===== config.mk =====
export PLATFORM = asap7
export DESIGN_NAME = rpn_stack_ctrl
export DESIGN_NICKNAME = d
export VERILOG_FILES = /design/src/rtl/rpn_stack_ctrl.sv
export SDC_FILE = /design/constraint.sdc
export NUM_CORES = 1
export LEC_CHECK = 0
export BUFFER_PORTS_ARGS = -buffer_cell BUFx2_ASAP7_75t_R
export CAP_MARGIN = 25
export CORE_AREA = 1 1 7.7 14.4
export CORNER = BC
export DETAILED_ROUTE_END_ITERATION = 10
export DIE_AREA = 0 0 8.7 15.4
export GPL_TIMING_DRIVEN = 0
export PLACE_DENSITY_LB_ADDON = 0.08
export SLEW_MARGIN = 30
export SYNTH_ARGS = -nofsm -noshare
export SYNTH_HDL_FRONTEND = slang
export SYNTH_SLANG_ARGS = --single-unit
export TNS_END_PERCENT = 1

===== constraint.sdc =====
# times in ps, capacitances in fF
create_clock -name clk -period 557 [get_ports clk]
set_input_delay 27.85 -clock clk [delete_from_list [all_inputs] [get_ports clk]]
set_output_delay 27.85 -clock clk [all_outputs]
set_load 0.5 [all_outputs]

===== src/rtl/rpn_stack_ctrl.sv =====
// rpn_stack_ctrl: reverse-Polish execution controller in front of a LIFO.
// Tracks occupancy locally so rejected commands never strobe the stack.
module rpn_stack_ctrl #(
  parameter int WIDTH = 8,
  parameter int DEPTH = 4,
  parameter int DW    = $clog2(DEPTH+1)
) (
  input  logic             clk,
  input  logic             rst,
  input  logic             cmd_valid,
  output logic             cmd_ready,
  input  logic [2:0]       cmd_op,
  input  logic [WIDTH-1:0] cmd_imm,
  output logic             res_valid,
  output logic [WIDTH-1:0] res_data,
  output logic             carry,
  output logic             zero,
  output logic             ovf,
  output logic             unf,
  output logic [DW-1:0]    depth,
  output logic             stk_push,
  output logic             stk_pop,
  output logic [WIDTH-1:0] stk_din,
  input  logic [WIDTH-1:0] stk_dout
);

  localparam logic [2:0] S_IDLE = 3'd0;
  localparam logic [2:0] S_PUSH = 3'd1;
  localparam logic [2:0] S_POP1 = 3'd2;
  localparam logic [2:0] S_POPD = 3'd3;
  localparam logic [2:0] S_POP2 = 3'd4;
  localparam logic [2:0] S_EXEC = 3'd5;

  localparam logic [2:0] OP_NOP  = 3'd0;
  localparam logic [2:0] OP_PUSH = 3'd1;
  localparam logic [2:0] OP_POP  = 3'd2;
  localparam logic [2:0] OP_ADD  = 3'd3;
  localparam logic [2:0] OP_SUB  = 3'd4;
  localparam logic [2:0] OP_AND  = 3'd5;
  localparam logic [2:0] OP_OR   = 3'd6;

  localparam logic [DW-1:0] FULL = DW'(DEPTH);
  localparam logic [DW-1:0] TWO  = DW'(2);

  logic [2:0]       state;
  logic [2:0]       op_q;
  logic [WIDTH-1:0] imm_q;
  logic [WIDTH-1:0] b_q;
  logic [WIDTH-1:0] alu_res;
  logic             alu_c;
  logic [WIDTH:0]   sum;
  logic             accept;
  logic [DW-1:0]    depth_nxt;

  assign cmd_ready = (state == S_IDLE) & ~rst;
  assign accept    = cmd_valid & cmd_ready;
  assign stk_push  = (state == S_PUSH) | (state == S_EXEC);
  assign stk_pop   = (state == S_POP1) | (state == S_POP2);
  assign depth_nxt = depth + DW'(stk_push) - DW'(stk_pop);

  // a is the element below the top (live on stk_dout), b was the top
  always_comb begin
    sum     = {1'b0, stk_dout} + {1'b0, b_q};
    alu_res = stk_dout ^ b_q;
    alu_c   = 1'b0;
    case (op_q)
      OP_ADD: begin
        alu_res = sum[WIDTH-1:0];
        alu_c   = sum[WIDTH];
      end
      OP_SUB: begin
        alu_res = stk_dout - b_q;
        alu_c   = stk_dout < b_q;
      end
      OP_AND:  alu_res = stk_dout & b_q;
      OP_OR:   alu_res = stk_dout | b_q;
      default: alu_res = stk_dout ^ b_q;
    endcase
  end

  always_comb begin
    stk_din = '0;
    if (state == S_PUSH) stk_din = imm_q;
    if (state == S_EXEC) stk_din = alu_res;
  end

  always_ff @(posedge clk or posedge rst) begin
    if (rst) begin
      state     <= S_IDLE;
      op_q      <= OP_NOP;
      imm_q     <= '0;
      b_q       <= '0;
      depth     <= '0;
      res_valid <= 1'b0;
      res_data  <= '0;
      carry     <= 1'b0;
      zero      <= 1'b0;
      ovf       <= 1'b0;
      unf       <= 1'b0;
    end else begin
      res_valid <= 1'b0;
      ovf       <= 1'b0;
      unf       <= 1'b0;
      depth     <= depth_nxt;
      case (state)
        S_IDLE: begin
          if (accept) begin
            op_q <= cmd_op;
            case (cmd_op)
              OP_NOP: ;
              OP_PUSH: begin
                if (depth == FULL) begin
                  ovf <= 1'b1;
                end else begin
                  imm_q <= cmd_imm;
                  state <= S_PUSH;
                end
              end
              OP_POP: begin
                if (depth == '0) unf <= 1'b1;
                else state <= S_POP1;
              end
              default: begin
                if (depth < TWO) unf <= 1'b1;
                else state <= S_POP1;
              end
            endcase
          end
        end
        S_PUSH: state <= S_IDLE;
        S_POP1: state <= (op_q == OP_POP) ? S_POPD : S_POP2;
        S_POPD: begin
          res_data  <= stk_dout;
          res_valid <= 1'b1;
          state     <= S_IDLE;
        end
        S_POP2: begin
          b_q   <= stk_dout;
          state <= S_EXEC;
        end
        S_EXEC: begin
          res_data  <= alu_res;
          carry     <= alu_c;
          zero      <= (alu_res == '0);
          res_valid <= 1'b1;
          state     <= S_IDLE;
        end
        default: state <= S_IDLE;
      endcase
    end
  end

endmodule


Word level (Yosys, flattened, before mapping)
Cells that the tools add are included.
- bits in read-only memories: 0
- RAM bits: 0
- memories kept: 0
- output and inout bits: 27
- bits in latches: 0
- register bits after elaboration: 38
- shift-type cells: 0
- $add $sub $neg: 4
- bitwise gates (word level): 9
- muxes and demuxes: 22
- divide/modulo/power cells: 0
- equal/unequal tests: 18
- reductions and logical operators: 10
- order comparisons: 2
- multipliers: 0
- operators with widths (cell ; number):
    8-bit one-hot mux with 4 select lines ; 1
    3-bit equality test, second input constant ; 6
    3-bit one-hot mux with 3 select lines ; 2
    8-bit 2-to-1 mux ; 2
    8-bit one-hot mux with 2 select lines ; 1
    3-bit by 2-bit equality test with 1-bit output, second input constant ; 5
    3-bit 2-to-1 mux ; 5
    8-bit by 8-bit adder with 9-bit output ; 1
    3-bit logical NOT ; 3
    1-bit 2-to-1 mux ; 9
    8-bit bitwise AND ; 1
    8-bit logical NOT ; 1
    8-bit < comparator ; 1
    8-bit bitwise OR ; 1
    8-bit subtractor ; 1
    8-bit bitwise XOR ; 1
    3-bit by 1-bit equality test with 1-bit output, second input constant ; 2
    3-bit inequality test, second input constant ; 2
    5-bit AND reduction ; 1
    2-bit inequality test, second input constant ; 2
    4-bit by 2-bit inequality test with 1-bit output, second input constant ; 1
    1-bit one-hot mux with 2 select lines ; 2
    4-bit AND reduction ; 1
    2-bit OR reduction ; 2
    8 further kinds ; 11

Logic depth before layout (Yosys ltp)
Gate-level depths: netlist of the first run.
- depth after elaboration: 5
- depth in mapped cells: 10
- depth with buffers taken out: 10

Worst setup path before layout of the first run
OpenSTA, ideal clock, no wires.
- path kind: reg2reg
- from: register b_q[0]
- to: register zero
- required time: 542.0 ps
- path slack: 297.1 ps
- stages on the path, launching flop included: 11
- clock period less this slack: 259.9 ps
- library setup time: 15.0 ps
- arrival time: 244.9 ps
- cells stage by stage: DFFASRHQNx1 > INVx1 > AND2x2 > FAx1 > INVx1 > MAJx2 > MAJx2 > XNOR2x2 > AOI221x1 > AND5x1 > AO32x1
- longest elaborated chain between the ends: 3
- elaborated cells between the ends (all ways): 7
- RTL lines (element ; line ; text):
    start: declaration ; 48 ; logic [WIDTH-1:0] b_q;
    start signal: assignment ; 138 ; b_q <= stk_dout;
    8-bit subtractor, or another cell as far along ; 72 ; alu_res = stk_dout - b_q;
    8-bit one-hot mux with 4 select lines (*) ; 66 ; case (op_q)
    8-bit logical NOT (*) ; 144 ; zero <= (alu_res == '0);
    end signal: assignment ; 144 ;
    end: declaration ; 17 ; output logic zero,
Mark *: on every way between the ends. The rest lies on a longest branch, timed or not.
A chain may end at the register's enable or synchronous reset.

Worst setup path after layout of the first run
- from: register b_q[0]
- to: output port stk_din[6]
- longest elaborated chain between the ends: 3
- elaborated cells between the ends (all ways): 4
- RTL lines (element ; line ; text):
    8-bit subtractor / 8-bit by 8-bit adder with 9-bit output (equally long branches) ; 72, 63 ;
    8-bit one-hot mux with 4 select lines (*) ; 66 ;
    8-bit 2-to-1 mux (*) ; 84 ; if (state == S_EXEC) stk_din = alu_res;
    end: declaration ; 23 ; output logic [WIDTH-1:0] stk_din,
Marked as above.

==> results of run 1 <==
-- cell usage after synthesis, drive strengths merged (5+ instances only) --
library cell,count
OAI22,6
AO221,8
NOR2,15
OA211,12
AOI21,5
AOI22,5
OR2,11
AO21,22
OA21,29
BUF,21
OAI21,7
DFFASRHQN,38
AND2,17
INV,49
AND3,11
MAJ,9
OR3,11
XNOR2,16
NAND2,28
-- stage by stage --
stage	total power, mW	hold slack [ps]	util	cell area [um2]
after floorplan	0.756	26.6	-	48.2
after global placement	0.854	44.2	0.616	54.2
after detailed placement	0.859	44.3	0.620	54.5
after CTS	0.940	0.376	0.640	56.2
after global routing	0.970	0.135	0.640	56.2
final	0.940	1.78	0.640	56.2
-- layout make-up --
class                      instances  area (um2)  share of cell area
timing repair buffer              55        4.21              0.0749
tap                               98        2.86              0.0508
tie                               38        1.66              0.0296
multi-input combinational        249        27.9               0.497
clock buffer                       7       0.919              0.0163
inverter                          49        2.25              0.0399
sequential                        38        14.4               0.256
clock inverter                     1      0.0875             0.00156
buffer                            21        1.90              0.0337
-- path summary, 6_finish.rpt --
path	end	cells past startpoint
max in group asynchronous	res_data[0]	3
setup reg to reg	zero	10
min in group asynchronous	depth[2]	2
hold reg to reg	zero	2
hold / removal	op_q[1]	2
setup / recovery	stk_din[6]	11
-- registers in the layout, summed over array words and instances, names as in the netlist --
| name | flops |
|---|---|
| b_q | 8 |
| imm_q | 8 |
| res_data | 8 |
| depth | 3 |
| op_q | 3 |
| state | 3 |
| carry | 1 |
| ovf | 1 |
| res_valid | 1 |
| unf | 1 |
| zero | 1 |
-- cell usage in the layout, fill, tap and decap left out, drive strengths merged, types with 2 or more instances in the layout --
cell type	netlist	layout
NOR2	15	15
OAI21	7	7
BUF	21	83
OR2	11	11
AO33	2	2
OAI22	6	6
AO221	8	8
NOR3	2	2
FA	3	3
AND4	4	4
XOR2	3	3
AOI21	5	5
INV	49	50
AOI22	5	5
MAJ	9	9
DFFASRHQN	38	38
NAND2	28	28
AOI221	2	2
AO32	4	4
AO22	4	4
AND5	2	2
AND3	11	11
XNOR2	16	16
TIEHI	1	38
OR3	11	11
OA211	12	12
OR4	3	3
AND2	17	17
OA21	29	29
AOI211	3	3
AO21	22	22
-- cells by family after synthesis --
family | after synthesis
compound gates | 114
buf+inv | 70
simple gates | 104
xor+xnor | 19
fa+ha+maj | 12
flops | 38
other cells | 1
-- routing by layer --
| metal | track usage | vias to the layer above | wire length (um) |
|---|---|---|---|
| M7 | 0 | - | 0 |
| M6 | 0 | 0 | 0 |
| M5 | 0.0435 | 0 | 57 |
| M4 | 0.0210 | 40 | 66 |
| M3 | 0.251 | 182 | 642 |
| M2 | 0.170 | 2067 | 329 |
| M1 | - | 1396 | - |
-- what timing repair did --
item / in CTS / in global routing
hold buffers: 10 / 0
setup buffers: 0 / 0
endpoints found under the hold margin: 10 / 0
resized for setup: 0 / 0
-- power breakdown --
part | total [mW] | switching (mW) | leakage [nW] | internal (mW)
clock network | 0.0789 | 0.0362 | 0.826 | 0.0427
logic | 0.651 | 0.327 | 25.5 | 0.324
registers | 0.210 | 0.0368 | 4.49 | 0.173
total | 0.940 | 0.400 | 30.8 | 0.540
==> out/qor.log, run 1 <==
INFO  run_status     result_of_the_run=finished, final reports clean
INFO  worst_setup_path crit_path_top_delay_cell=DFFASRHQNx1_ASAP7_75t_R
INFO  global_routing globalRouteOverflowTotal=0
INFO  worst_setup_path biggest_cell_delay_along_the_critical_path=55ps
INFO  clock_network  cts_buffers=5
INFO  die            std_cell_rows=49
INFO  global_routing maximum_number_of_pins_on_one_net_before_global_route_repair=16
INFO  placed_design  post-place-ws=263ps
INFO  layout         areaGrowthSynthToFinish=20.8%
INFO  die            chipWidth=8.70um
INFO  logic_synthesis synthesis.area_per_instance=0.130um2
INFO  detailed_routing routed_wire_length_per_instance=1.97um
INFO  sta            setup_slack=212ps
INFO  layout         final_net_count=482
INFO  worst_setup_path crit_fanout=5
INFO  logic_synthesis yosys.area.top_type=DFFASRHQNx1_ASAP7_75t_R
INFO  worst_setup_path worstPathArrival=317ps
INFO  global_routing grt_pass1_wl=1740um
INFO  placed_design  place.gp.congestion=0.592
INFO  worst_setup_path worst_path_most_repeated_cell=INVx1_ASAP7_75t_R
INFO  sta            post-route-min-period=345ps
INFO  run            max-cap-violations=0
INFO  logic_synthesis ys_types=46
INFO  sta            setup_viol=0
INFO  logic_synthesis synth-main-ff-cell=DFFASRHQNx1_ASAP7_75t_R
INFO  sta            final_min_period_over_clock_period=0.619
INFO  clock_network  clk_root_buffer_cell=BUFx4_ASAP7_75t_R
INFO  logic_synthesis yosys.area.top_type_share=0.310
INFO  pwr            ir_worst_vdd=2.84mV
INFO  die            starting_density_of_the_core=0.530
INFO  layout         stdcell_count=556
INFO  die            die_h=15.4um
INFO  sta            worstMarginPinSlew=79.9ps
INFO  clock_network  clk_latency=43ps
INFO  worst_setup_path critical_path.top_delay_family=compound AO/OA/AOI/OAI gates
INFO  die            die_area=134um2
INFO  detailed_routing vias_per_cell=6.63
INFO  sta            fmax=2900MHz
INFO  worst_setup_path critical_path.endpoint_type=output port
INFO  logic_synthesis area_fraction_in_compound_gates_after_synthesis=0.291
INFO  worst_setup_path startpoint=b_q[0]
INFO  logic_synthesis post_synth_inst_count=358
INFO  detailed_routing drt_iter0_markers=61
INFO  pwr            leakagePower=30.8nW
INFO  detailed_routing routed-via-count=3685
INFO  placed_design  placed_cells=538
INFO  detailed_routing drt_first_pass_iters=3
INFO  layout         layout-drive-gt1-share=0.426
INFO  logic_synthesis synth_simple_gate_area_share=0.205
INFO  sta            slew-limit-headroom=0.750
INFO  logic_synthesis synth.top_cells.by_area=DFFASRHQNx1_ASAP7_75t_R (31%), OA21x2_ASAP7_75t_R (6.4%), XNOR2x2_ASAP7_75t_R (5.2%)
INFO  worst_setup_path crit_path_cell_trace=INVx1 -> AND2x2 -> FAx1 -> INVx1 -> MAJx2 -> AO221x1 -> NAND2x1 -> XNOR2x2 -> OA211x2 -> OAI22x1 -> BUFx2
INFO  pwr            ratio_of_total_power_to_cell_area=16700nW/um2
INFO  sta            final-max-slew-violation-count=0
INFO  clock_network  cts_max_level=2
INFO  min_path       hold_class=in -> reg
INFO  logic_synthesis synth_warnings=1
INFO  clock_network  path_clk_slew=18ps
INFO  clock_network  cts.sink_count=38
INFO  global_routing total_track_usage=0.102
INFO  worst_setup_path worstPathRequired=529ps
INFO  sta            hold_viol_final=0
INFO  clock_network  clk_path_buf_depth=2
INFO  die            io-pin-count=49
INFO  worst_setup_path reg2reg_from=b_q[0]
INFO  placed_design  numPortBuffers=43
INFO  placed_design  hpwl=892um
INFO  detailed_routing wl=1100um
INFO  min_path       hold_path_startpoint=cmd_op[1]
INFO  worst_setup_path startpoint_type=flop
INFO  logic_synthesis yosys.area_share.adder=0.0385
INFO  logic_synthesis synth_comb_area_leader=compound AO/OA/AOI/OAI gates
INFO  worst_setup_path crit_path_class=reg -> out
INFO  logic_synthesis postSynthRegisterBits=38
INFO  logic_synthesis synthXorXnorAreaFrac=0.0658
INFO  logic_synthesis seq_area_frac_synth=0.310
INFO  worst_setup_path reg2reg_setup_slack=277ps
INFO  sta            finalClockSkew=2.46ps
INFO  die            placeableCoreArea=87.9um2
INFO  logic_synthesis synth-async-reset-ratio=1.00
INFO  layout         filler_cell_count=524
INFO  detailed_routing ant_nets=0
INFO  clock_network  tritoncts_clock_tree=done
INFO  detailed_routing drcViolationCount=0
INFO  layout         antennaDiodeCount=0
INFO  global_routing first_global_vias=3599
INFO  sta            unrepaired_setup_endpoints_after_global_routing=no
INFO  sta            final.setup.tns=0ps
INFO  logic_synthesis synth.cell_area=46.5um2
INFO  worst_setup_path critPathBufInv=3
No activity file was read; power rests on OpenSTA's default activity.
==> inputs of run 2 (changes only) <==
Settings changed: CORE_AREA 1 1 7.7 14.4 to 1 1 7.8 14.6, DIE_AREA 0 0 8.7 15.4 to 0 0 8.8 15.6.
Clock period 557 ps to 280 ps, I/O delays scaled along.
==> run 2 against run 1 <==
  * Largest cell class unchanged
  * Power rose by 100%
  * The run now ends with negative setup slack unresolved
  * Register-to-register slack got worse by 260 ps
  * Count of clock-buffer cells in the layout rose by 1
==> out/qor.log, run 2 (same netlist as run 1, synthesis figures left out) <==
INFO  detailed_routing drcViolationCount=0
INFO  worst_setup_path r2r_cells=9
INFO  die            placeableCoreArea=91.1um2
INFO  detailed_routing wl=1080um
INFO  sta            fmax=3370MHz
INFO  layout         storage_element_area=14.4um2
INFO  layout         biggestRegsByFlops=b_q x8, imm_q x8, res_data x8
INFO  worst_setup_path worstPathArrival=283ps
INFO  run            max-cap-violations=0
INFO  pwr            leakagePower=32.3nW
INFO  die            io-pin-count=49
INFO  clock_network  clk_root_buffer_cell=BUFx4_ASAP7_75t_R
INFO  layout         areaGrowthSynthToFinish=25.6%
INFO  pwr            ir_worst_vdd=5.30mV
INFO  detailed_routing drt_iter0_markers=109
INFO  global_routing maximum_number_of_pins_on_one_net_before_global_route_repair=16
INFO  die            die_h=15.6um
INFO  run_status     result_of_the_run=complete, but fails checks
INFO  clock_network  tritoncts_clock_tree=done
INFO  pwr            ratio_of_total_power_to_cell_area=32500nW/um2
INFO  layout         final_net_count=509
INFO  worst_setup_path startpoint=b_q[1]
INFO  worst_setup_path cp-endpoint=stk_din[6]
INFO  sta            finalClockSkew=2.80ps
INFO  detailed_routing wl_m4=93um
INFO  clock_network  path_clk_slew=17ps
INFO  placed_design  place.gp.congestion=0.561
INFO  sta            post-route-min-period=297ps
INFO  placed_design  hpwl=822um
INFO  min_path       hold_class=in -> reg
INFO  die            chipWidth=8.80um
INFO  sta            unrepaired_setup_endpoints_after_global_routing=yes
INFO  detailed_routing vias_per_cell=6.62
INFO  worst_setup_path crit_fanout=6
INFO  detailed_routing ant_nets=0
INFO  worst_setup_path biggest_cell_delay_along_the_critical_path=47ps
INFO  worst_setup_path critical_path.top_delay_family=compound AO/OA/AOI/OAI gates
INFO  placed_design  placed_cells=540
INFO  worst_setup_path critical_path.endpoint_type=output port
INFO  run_status     failed_checks=negative setup slack
INFO  detailed_routing m3_wirelength=587um
INFO  global_routing globalRouteOverflowTotal=0
INFO  detailed_routing drt-m2-wl=358um
INFO  worst_setup_path crit_path_cell_trace=INVx2 -> FAx1 -> INVx1 -> MAJx2 -> AO221x1 -> NAND2x1 -> XNOR2x2 -> OA211x2 -> OAI22x1 -> BUFx3
INFO  layout         layout-drive-gt1-share=0.462
INFO  placed_design  numPortBuffers=43
INFO  clock_network  cts.sink_count=38
INFO  clock_network  cts_buffers=5
INFO  die            std_cell_rows=50
INFO  die            starting_density_of_the_core=0.511
INFO  detailed_routing drt_first_pass_iters=4
INFO  worst_setup_path worstSetupPathDepth=10
INFO  worst_setup_path worstPathRequired=266ps
INFO  global_routing total_track_usage=0.0990
INFO  worst_setup_path worst_r2r_endpoint=zero
INFO  worst_setup_path crit_path_class=reg -> out
INFO  sta            hold_viol_final=0
INFO  layout         layout.cells.most_common_list=BUFx2_ASAP7_75t_R (84), INVx1_ASAP7_75t_R (44), DFFASRHQNx1_ASAP7_75t_R (38), TIEHIx1_ASAP7_75t_R (38), OA21x2_ASAP7_75t_R (29)
INFO  clock_network  clk_path_buf_depth=2
INFO  layout         stdcell_count=585
INFO  sta            final-max-slew-violation-count=0
INFO  layout         finalInstanceArea=58.4um2
INFO  layout         mostFrequentLayoutCell=BUFx2_ASAP7_75t_R
INFO  clock_network  cts_max_level=2
INFO  sta            final_min_period_over_clock_period=1.06
INFO  layout         antennaDiodeCount=0
INFO  sta            setup_viol=4
INFO  sta            setup_slack=-17.1ps
INFO  clock_network  clk_latency=42ps
INFO  detailed_routing routed-via-count=3872
INFO  worst_setup_path startpoint_type=flop
INFO  global_routing first_global_vias=3625
INFO  layout         area_used_by_multi_input_combinational_logic=28.0um2
INFO  worst_setup_path crit_path_top_delay_cell=DFFASRHQNx1_ASAP7_75t_R
INFO  global_routing grt_pass1_wl=1740um
INFO  worst_setup_path reg2reg_setup_slack=18ps
INFO  sta            slew-limit-headroom=0.778
INFO  worst_setup_path critPathBufInv=3
INFO  worst_setup_path reg2reg_from=b_q[0]
INFO  placed_design  placed_cell_area=54.6um2
INFO  sta            worstMarginPinSlew=70.9ps
INFO  detailed_routing routed_wire_length_per_instance=1.85um
INFO  layout         filler_cell_count=511
INFO  die            die_area=137um2
INFO  detailed_routing top_signal_layer_used=M5
-- run 2: changes by cell type in the layout (fill, tap and decap cells not counted), sizes merged --
cell  previous run  this run
BUF             83       111
INV             50        49
-- run 2: how the worst min path moves through the flow --
stage / from / endpoint / depth (start not counted)
floorplan: cmd_valid / unf / 1
global placement: cmd_imm[7] / imm_q[7] / 2
detailed placement: cmd_imm[5] / imm_q[5] / 2
CTS: rst / state[2] / 3
global route: stk_dout[5] / res_data[5] / 4
finish: stk_dout[5] / res_data[5] / 4
-- run 2: power breakdown --
group	internal [mW]	total, mW	switching, mW
combinational	0.675	1.33	0.654
clock	0.0873	0.156	0.0686
sequential	0.344	0.413	0.0694
total	1.11	1.90	0.792
-- run 2: what timing repair did --
| action | in CTS | in global routing |
|---|---|---|
| resized for setup | 3 | 1 |
| setup buffers | 6 | 0 |
| hold endpoints to repair | 28 | 1 |
| hold buffers | 30 | 1 |
| pin swaps | 5 | 3 |
| setup endpoints to repair | 6 | 6 |
-- run 2: worst reg2reg max path, stage delays in order (launching register included) --
cell                     delay (ps)
DFFASRHQNx1_ASAP7_75t_R          47
BUFx3_ASAP7_75t_R                18
NOR2x1_ASAP7_75t_R               10
FAx1_ASAP7_75t_R                 25
MAJx2_ASAP7_75t_R                24
MAJx2_ASAP7_75t_R                22
XNOR2x2_ASAP7_75t_R              27
AOI221x1_ASAP7_75t_R             24
AND5x1_ASAP7_75t_R               34
AO32x1_ASAP7_75t_R               19
-- run 2: per-layer routing --
metal | vias to the layer above | global-route usage
M7 | - | 0
M6 | 0 | 0
M5 | 0 | 0.0307
M4 | 38 | 0.0193
M3 | 244 | 0.223
M2 | 2139 | 0.204
M1 | 1451 | -
-- run 2: area by class of cell --
| type | count | area share |
|---|---|---|
| buffer | 21 | 0.0324 |
| tie | 38 | 0.0284 |
| tap | 100 | 0.0499 |
| inverter | 49 | 0.0387 |
| sequential | 38 | 0.247 |
| clock buffer | 8 | 0.0170 |
| timing repair buffer | 82 | 0.108 |
| multi-input combinational | 249 | 0.480 |
-- run 2: per-stage QoR --
stage | worst slack (ps) | power [mW] | TNS, ps | hold WS, ps | utilization
3_3_place_gp | 2.43 | 1.69 | 0 | 30.5 | 0.595
3_5_place_dp | 0.608 | 1.70 | 0 | 30.7 | 0.599
5_1_grt | -25.9 | 1.96 | -64.7 | 1.24 | 0.641
6_report | -17.1 | 1.90 | -26.7 | 1.93 | 0.641
4_1_cts | -15.4 | 1.90 | -26.3 | 0.0520 | 0.640
2_1_floorplan | 20.1 | 1.50 | 0 | 12.8 | -
